--- config.mk ---
export PLATFORM = asap7
export DESIGN_NAME = pc_unit
export DESIGN_NICKNAME = d
export VERILOG_FILES = /design/src/rtl/pc_unit.sv
export SDC_FILE = /design/constraint.sdc
export NUM_CORES = 1
export LEC_CHECK = 0
export BUFFER_PORTS_ARGS = -buffer_cell BUFx3_ASAP7_75t_R
export CAP_MARGIN = 30
export CORE_ASPECT_RATIO = 0.9
export CORE_MARGIN = 1
export CORE_UTILIZATION = 60
export CORNER = TC
export CTS_BUF_LIST = BUFx8_ASAP7_75t_R BUFx16f_ASAP7_75t_R
export DETAILED_ROUTE_END_ITERATION = 10
export PLACE_DENSITY_LB_ADDON = 0.08
export RECOVER_POWER = 50
export REMOVE_ABC_BUFFERS = 1
export SLEW_MARGIN = 20
export SYNTH_ARGS = -nofsm -noshare
export SYNTH_HDL_FRONTEND = slang
export SYNTH_SLANG_ARGS = --single-unit
export TNS_END_PERCENT = 10
--- constraint.sdc ---
# times in ps, capacitances in fF
create_clock -name clk -period 1070 [get_ports clk]
set_clock_uncertainty 20 [all_clocks]
set_input_delay 53.5 -clock clk [delete_from_list [all_inputs] [get_ports clk]]
set_output_delay 53.5 -clock clk [all_outputs]
set_load 1 [all_outputs]
--- src/rtl/pc_unit.sv ---
// Program-counter sequencer for the stack-processor fetch stage.
// Provides sequential, branch, jump, call and return modes, with a circular return-address stack.
module pc_unit #(
  parameter int WIDTH     = 16,
  parameter int INC       = 2,
  parameter int RESET_PC  = 0,
  parameter int RAS_DEPTH = 8
) (
  input  logic                             clk,
  input  logic                             reset,
  input  logic                             pc_write,
  input  logic [2:0]                       mode,
  input  logic                             branch_taken,
  input  logic [WIDTH-1:0]                 offset,
  input  logic [WIDTH-1:0]                 target,
  output logic [WIDTH-1:0]                 pc,
  output logic [WIDTH-1:0]                 pc_plus,
  output logic                             ras_empty,
  output logic                             ras_full,
  output logic [$clog2(RAS_DEPTH+1)-1:0]   ras_count,
  output logic                             ras_err
);

  localparam int PW = $clog2(RAS_DEPTH);
  localparam int CW = $clog2(RAS_DEPTH + 1);
  localparam logic [CW-1:0] DEPTH_C = CW'(RAS_DEPTH);

  localparam logic [2:0] MODE_BRANCH = 3'b001;
  localparam logic [2:0] MODE_JUMP   = 3'b010;
  localparam logic [2:0] MODE_CALL   = 3'b011;
  localparam logic [2:0] MODE_RET    = 3'b100;

  logic [WIDTH-1:0] ras_mem [RAS_DEPTH];
  logic [PW-1:0]    top;
  logic [PW-1:0]    top_up;
  logic [WIDTH-1:0] pc_next;
  logic             do_push;
  logic             do_pop;
  logic             underflow;
  logic             overflow;

  assign pc_plus   = pc + WIDTH'(INC);
  assign ras_empty = (ras_count == '0);
  assign ras_full  = (ras_count == DEPTH_C);
  assign top_up    = top + PW'(1);

  always_comb begin
    pc_next   = pc_plus;
    do_push   = 1'b0;
    do_pop    = 1'b0;
    underflow = 1'b0;
    case (mode)
      MODE_BRANCH: if (branch_taken) pc_next = pc + offset;
      MODE_JUMP:   pc_next = target;
      MODE_CALL: begin
        pc_next = target;
        do_push = 1'b1;
      end
      MODE_RET: begin
        if (ras_empty) begin
          underflow = 1'b1;
        end else begin
          pc_next = ras_mem[top];
          do_pop  = 1'b1;
        end
      end
      default: ;
    endcase
  end

  assign overflow = do_push && ras_full;

  always_ff @(posedge clk or negedge reset) begin
    if (!reset) begin
      pc        <= WIDTH'(RESET_PC);
      top       <= '0;
      ras_count <= '0;
      ras_err   <= 1'b0;
    end else if (pc_write) begin
      pc <= pc_next;
      if (do_push) begin
        // When full, the pointer advances onto the oldest slot, overwriting it.
        top <= top_up;
        if (!ras_full) ras_count <= ras_count + CW'(1);
      end else if (do_pop) begin
        top       <= top - PW'(1);
        ras_count <= ras_count - CW'(1);
      end
      if (overflow || underflow) ras_err <= 1'b1;
    end
  end

  // Stack storage carries no reset; stale entries are unreachable once count is zero.
  always_ff @(posedge clk) begin
    if (pc_write && do_push) ras_mem[top_up] <= pc_plus;
  end

endmodule

==> impl_metrics.tcl, run 1 <==
set metrics [dict create \
    place_hpwl_um 2110 \
    finalWirelength_um 3010 \
    netlist_instances 1016 \
    worstPathCellList "OR5x1 -> OR4x1 -> OR3x1 -> OR2x2 -> XNOR2x2 -> BUFx3" \
    die_w_um 17.4 \
    m3_length_um 1400 \
    htree_levels 4 \
    cts_buffers 17 \
    ir_worst_vdd_uv 2330 \
    critPathRequiredTime_ps 997 \
    worst_hold_slack_ps -1.14 \
    ys_types 40 \
    critPathCaptureType "primary output" \
    hold_viol 1 \
    io_buffer_count 77 \
    drt-m2-wl_um 1170 \
    syn2layout_area_growth_pct 11.1 \
    crit_slowest_cell "DFFASRHQNx1" \
    p_int_mw 0.678 \
    fin_ws_ps 514 \
    p_per_area_nw_per_um2 7330 \
    clock_latency_ps 89 \
    worst_pin_slew_ps 259 \
    avgViaCountPerCell 8.11 \
    max_cap_viol_count 0 \
    yosysTopAreaCellShare 0.290 \
    seq_power_share 0.350 \
    dpl_cell_area_um2 135 \
    start_kind "flip-flop" \
    m4_length_um 383 \
    fmax_ghz 1.80 \
    syn_area_per_cell_um2 0.127 \
    cts_setup_buffers 0 \
    drive_gt1_frac 0.308 \
    synth_seq_cells 152 \
    drtAntennaViolNets 0 \
    initial_utilization 0.608 \
    cp_max_fo 18 \
    finalWeightedCongestion 0.578 \
    synthArstFlopShare 0.158 \
    final_cell_mix "167 x AO21x1, 128 x DFFHQNx1, 102 x NOR2x1, 80 x INVx1, 62 x AND2x2" \
    root_buffer "BUFx8" \
    grt-ovfl-total 0 \
    drc 0 \
    clockBufferDepth 2 \
    synth_area_leaders "DFFHQNx1 29%, AO21x1 11%, DFFASRHQNx1 7.1%, NOR2x1 6.9%, AND2x2 4.2%" \
    min_path_cells 4 \
    power_leakage_nw 115 \
    fin_area_um2 143 \
    ys.flop_type "DFFHQNx1" \
    critPathArrivalTime_ps 482 \
    total_power_mw 1.05 \
    gr-usage-all-layers 0.132 \
    n_antenna_cell 0 \
    grt_max_degree 58 \
    p_clk_frac 0.210 \
    pre_cts_ws_ps 598 \
    finalCritPeriodShare 0.519 \
    p_sw_mw 0.371 \
    dieArea_um2 277 \
    ys_seq_area_frac 0.360 \
    critPathMaxStageDelay_ps 113 \
    yosysWarningCount 1 \
    critical_path_class "reg -> out" \
    grt_pass1_vias 8561 \
    layout_commonest_cell "AO21x1" \
    core_area_um2 212 \
    r2r.worst_path.cells 8 \
    fin_nets 1121 \
    switching_share 0.354 \
    synth_area_um2 129 \
    violations "negative hold slack" \
    cts_sinks 152 \
    comb_power_share 0.441 \
    core.rowCount 51 \
    pin_count 78 \
    min_period_ps 556 \
    grt_pass1_wl_um 4610 \
    final_core_util 0.675 \
    via_count 9680 \
    highest_layer "M5" \
    wl_per_cell_um 2.52 \
    tns_ps 0 \
    holdCritPathClass "in -> reg" \
    die_h_um 15.9 \
    setup_viol 0 \
    max_slew_margin 0.190 \
    rsz0062_at_grt "no" \
    cts_tree "done" \
    path_clk_slew_ps 15 \
    yosys.area.top_type "DFFHQNx1" \
    drt_iter0_drc 199 \
    first_pass_iters 4 \
    slew_viol_final 0 \
    status "finished, violations left" \
]
power by group through the flow:
stage	Sequential [mW]	Combinational, mW	Clock (mW)
after global routing	0.371	0.482	0.226
after CTS	0.366	0.463	0.220
final	0.367	0.462	0.220
after detailed placement	0.371	0.460	0
after global placement	0.371	0.457	0
after floorplan	0.380	0.362	0
final timing paths:
check,start,to,slack [ps]
max in group asynchronous,reset,pc[10],970
min,mode[2],ras_err,-1
min reg2reg,ras_mem[6][0],ras_mem[6][0],32
min in group asynchronous,reset,ras_count[1],6
max reg2reg,top[1],pc[10],543
max,pc[1],pc_plus[15],514
critical path, delay by kind of cell (launching register included):
family,cells,cell delay (ps)
xor gates and xnor gates,1,42
and+or+nand+nor,4,208
DFF,1,113
buffers and inverters,1,26
layout make-up:
| cell class | count | area [µm²] |
|---|---|---|
| Clock buffer | 22 | 6.77 |
| Multi-Input combinational cell | 721 | 74.2 |
| Tie cell | 24 | 1.05 |
| Timing Repair Buffer | 85 | 6.94 |
| Clock inverter | 9 | 1.28 |
| Sequential cell | 152 | 46.4 |
| Inverter | 79 | 3.53 |
| Fill cell | 1141 | 68.8 |
| Tap cell | 102 | 2.97 |
flip-flops by register name, summed over array words and instances, names as in the netlist:
signal	flops
ras_count	4
pc	16
top	3
ras_mem	128
ras_err	1
cell usage after synthesis (27+ instances only):
cell type	n
XNOR2x2	32
DFFHQNx1	128
INVx1	77
AND2x2	62
NOR2x1	102
OA21x2	46
NAND2x1	55
OR2x2	27
AO21x1	167
AO221x1	34
OA211x2	27
AND3x1	41
BUFx2	61
repair_timing:
action	4_1_cts	5_1_grt
hold buffers	3	2
endpoints found under the setup margin	0	0
gates resized for setup	0	0
hold endpoints to repair	30	15
cells by family (layout without fill, tap and decap cells):
kind of cell,count (synthesis),in the layout,synth area share
AOI/OAI and AO/OA,347,347,0.293
and+or+nand+nor,332,332,0.231
DFF,152,152,0.360
buffers and inverters,142,195,0.0634
xor gates and xnor gates,38,38,0.0473
adders and majority gates,4,4,0.00521
other,1,24,0.000340
routing by layer:
metal,up-vias,track usage
M7,-,0
M6,0,0
M5,0,0.0239
M4,63,0.0313
M3,721,0.254
M2,5268,0.335
M1,3628,-
metrics by stage:
stage	hold WS [ps]	instances
2_1_floorplan	12.3	976
5_1_grt	1.01	1194
3_5_place_dp	32.2	1158
6_report	-1.14	1194
4_1_cts	1.56	1192
3_3_place_gp	31.8	1158
No activity file was read; power rests on OpenSTA's default activity.
==> run 2: changes to the inputs <==
- ABC_AREA: default -> 1
- CORE_UTILIZATION: 60 -> 55
- clock period: 1070 -> 510 ps (I/O delays scaled with it)
==> impl_metrics.tcl, run 2 <==
set metrics [dict create \
    status "finished, violations left" \
    violations "negative hold slack" \
    finalWeightedCongestion 0.613 \
    synth_most_common_cell "NOR2x1" \
    grt_pass1_wl_um 4480 \
    synth_area_leaders "DFFHQNx1 30%, NOR2x1 11%, AO21x1 11%, DFFASRHQNx1 7.3%, AOI21x1 4.6%" \
    via_count 9125 \
    die_h_um 16.3 \
    fmax_ghz 2.09 \
    io_buffer_count 77 \
    critPathRequiredTime_ps 465 \
    fillerInstances 1224 \
    core.rowCount 52 \
    yosysWarningCount 1 \
    fin_nets 1141 \
    synthArstFlopShare 0.158 \
    synthTopCellsByCount "164 x NOR2x1, 155 x AO21x1, 128 x DFFHQNx1" \
    multiInputGateArea_um2 69.4 \
    path_clk_slew_ps 14 \
    grt-ovfl-total 0 \
    p_per_area_nw_per_um2 15000 \
    top_register "ras_mem" \
    ys.flop_type "DFFHQNx1" \
    syn_area_per_cell_um2 0.130 \
    final_core_util 0.649 \
    root_buffer "BUFx8" \
    setup_viol 0 \
    critPathCaptureType "primary output" \
    first_pass_iters 3 \
    clockBufferDepth 2 \
    cts_tree "done" \
    seq_area_um2 46.4 \
    place_hpwl_um 1920 \
    pin_count 78 \
    hold_viol 3 \
    clock_latency_ps 85 \
    initial_utilization 0.562 \
    slew_viol_final 0 \
    finalWirelength_um 2910 \
    wl_per_cell_um 2.39 \
    final_cell_mix "167 x NOR2x1, 156 x AO21x1, 128 x DFFHQNx1, 89 x BUFx2, 72 x INVx1" \
    drive_gt1_frac 0.279 \
    ys_seq_area_frac 0.372 \
    netlist_instances 959 \
    drtAntennaViolNets 0 \
    rsz0062_at_grt "no" \
    die_w_um 17.9 \
    avgViaCountPerCell 7.50 \
    worst_pin_slew_ps 178 \
    gr-usage-all-layers 0.123 \
    critPathArrivalTime_ps 432 \
    cts_buffers 17 \
    synth_seq_cells 152 \
    min_period_ps 478 \
    drc 0 \
    layout_commonest_cell "NOR2x1" \
    grt_max_degree 33 \
    largest_reg_flops 128 \
    cts_sinks 152 \
    critical_path_class "reg -> out" \
    n_antenna_cell 0 \
    drt_iter0_drc 177 \
    cts.repair.resized 0 \
    reg_top3 "ras_mem: 128 flops, pc: 16 flops, ras_count: 4 flops" \
    core_area_um2 222 \
    worst_hold_slack_ps -2.83 \
    start_kind "flip-flop" \
    htree_levels 4 \
    dieArea_um2 291 \
    yosys.area.top_type "DFFHQNx1" \
    yosysTopAreaCellShare 0.299 \
    ys_types 43 \
    grt_pass1_vias 8371 \
    finalCritPeriodShare 0.937 \
    synth_area_um2 125 \
    syn2layout_area_growth_pct 15.4 \
    max_slew_margin 0.443 \
    holdCritPathClass "in -> reg" \
    power_leakage_nw 113 \
    tns_ps 0 \
    cp_max_fo 9 \
    ir_worst_vdd_uv 7060 \
    max_cap_viol_count 0 \
]
==> run 2: cell types whose count changed in the layout (fill, tap and decap cells not counted), sizes merged, moves of 33 or more <==
| cell | previous run | this run |
|---|---|---|
| AO221 | 34 | 1 |
| AND2 | 62 | 25 |
| BUF | 107 | 175 |
| AOI21 | 8 | 49 |
| NOR2 | 102 | 175 |
==> run 2: kinds of logic (layout without fill, tap and decap cells) <==
family,Yosys count,count (layout),synth area share
AO/OA/AOI/OAI,315,315,0.270
XOR/XNOR,32,32,0.0412
adder cells (fa/ha/maj),3,3,0.00432
buffers and inverters,136,267,0.0675
flip-flops,152,152,0.372
other,1,24,0.000350
AND/OR/NAND/NOR,320,320,0.244
==> run 2: final cells by class <==
cell class | count | share of cell area
clock buffer | 21 | 0.0447
clock inverter | 11 | 0.0124
inverter | 81 | 0.0257
multi-input combinational | 670 | 0.482
sequential | 152 | 0.322
tap | 104 | 0.0210
tie | 24 | 0.00729
timing repair buffer | 154 | 0.0849
==> run 2: worst max-delay path, stage by stage, from the launching register on <==
cell         delay (ps)
DFFASRHQNx1          89
NOR2x2               36
INVx2                18
NOR3x2               20
NAND3x1              36
NOR3x2               30
NAND3x1              22
NOR2x1               24
NOR2x2               34
INVx2                12
BUFx3                19
==> run 2: per-layer routing <==
layer  global-route usage  part of all wire  up-vias  routed length, µm
M6                      0                 0        0                  0
M2                  0.285              0.39     5086               1120
M5                 0.0260             0.025        0                 72
M1                      -                 -     3468                  -
M3                  0.254              0.51      491               1470
M4                 0.0293             0.083       80                241
M7                      0                 0        -                  0
==> run 2: what timing repair did <==
item / 4_1_cts / 5_1_grt
endpoints found under the setup margin: 0 / 1
endpoints found under the hold margin: 40 / 2
setup buffers: 0 / 2
hold buffers: 54 / 2
==> run 2: final timing paths <==
kind	startpoint	end	slack, ps	cells past startpoint
worst max-delay path	pc[2]	pc_plus[15]	32	10
worst min-delay path	branch_taken	pc[13]	-3	5
worst max register to register	top[1]	pc[1]	35	10
worst min register to register	ras_err	ras_err	37	1
max in group asynchronous	reset	pc[4]	422	5
min in group asynchronous	reset	ras_count[0]	7	5
==> run 2: through the flow <==
stage | power [mW] | setup WS (ps) | instances | area (µm²) | hold slack, ps
floorplan | 1.53 | 65.2 | 927 | 121 | -15.7
global placement | 1.70 | 96.8 | 1127 | 133 | 19.1
detailed placement | 1.71 | 90.0 | 1127 | 133 | 19.2
CTS | 2.18 | 7.49 | 1213 | 145 | 0.135
global route | 2.23 | 16.4 | 1217 | 144 | 0.431
finish | 2.16 | 32.2 | 1217 | 144 | -2.83
==> run 2: where the power goes <==
group / leakage, nW / internal [mW] / switching (mW)
Sequential: 33.2 / 0.630 / 0.134
Clock: 11.6 / 0.282 / 0.178
Combinational: 68.2 / 0.458 / 0.482
Total: 113 / 1.37 / 0.793
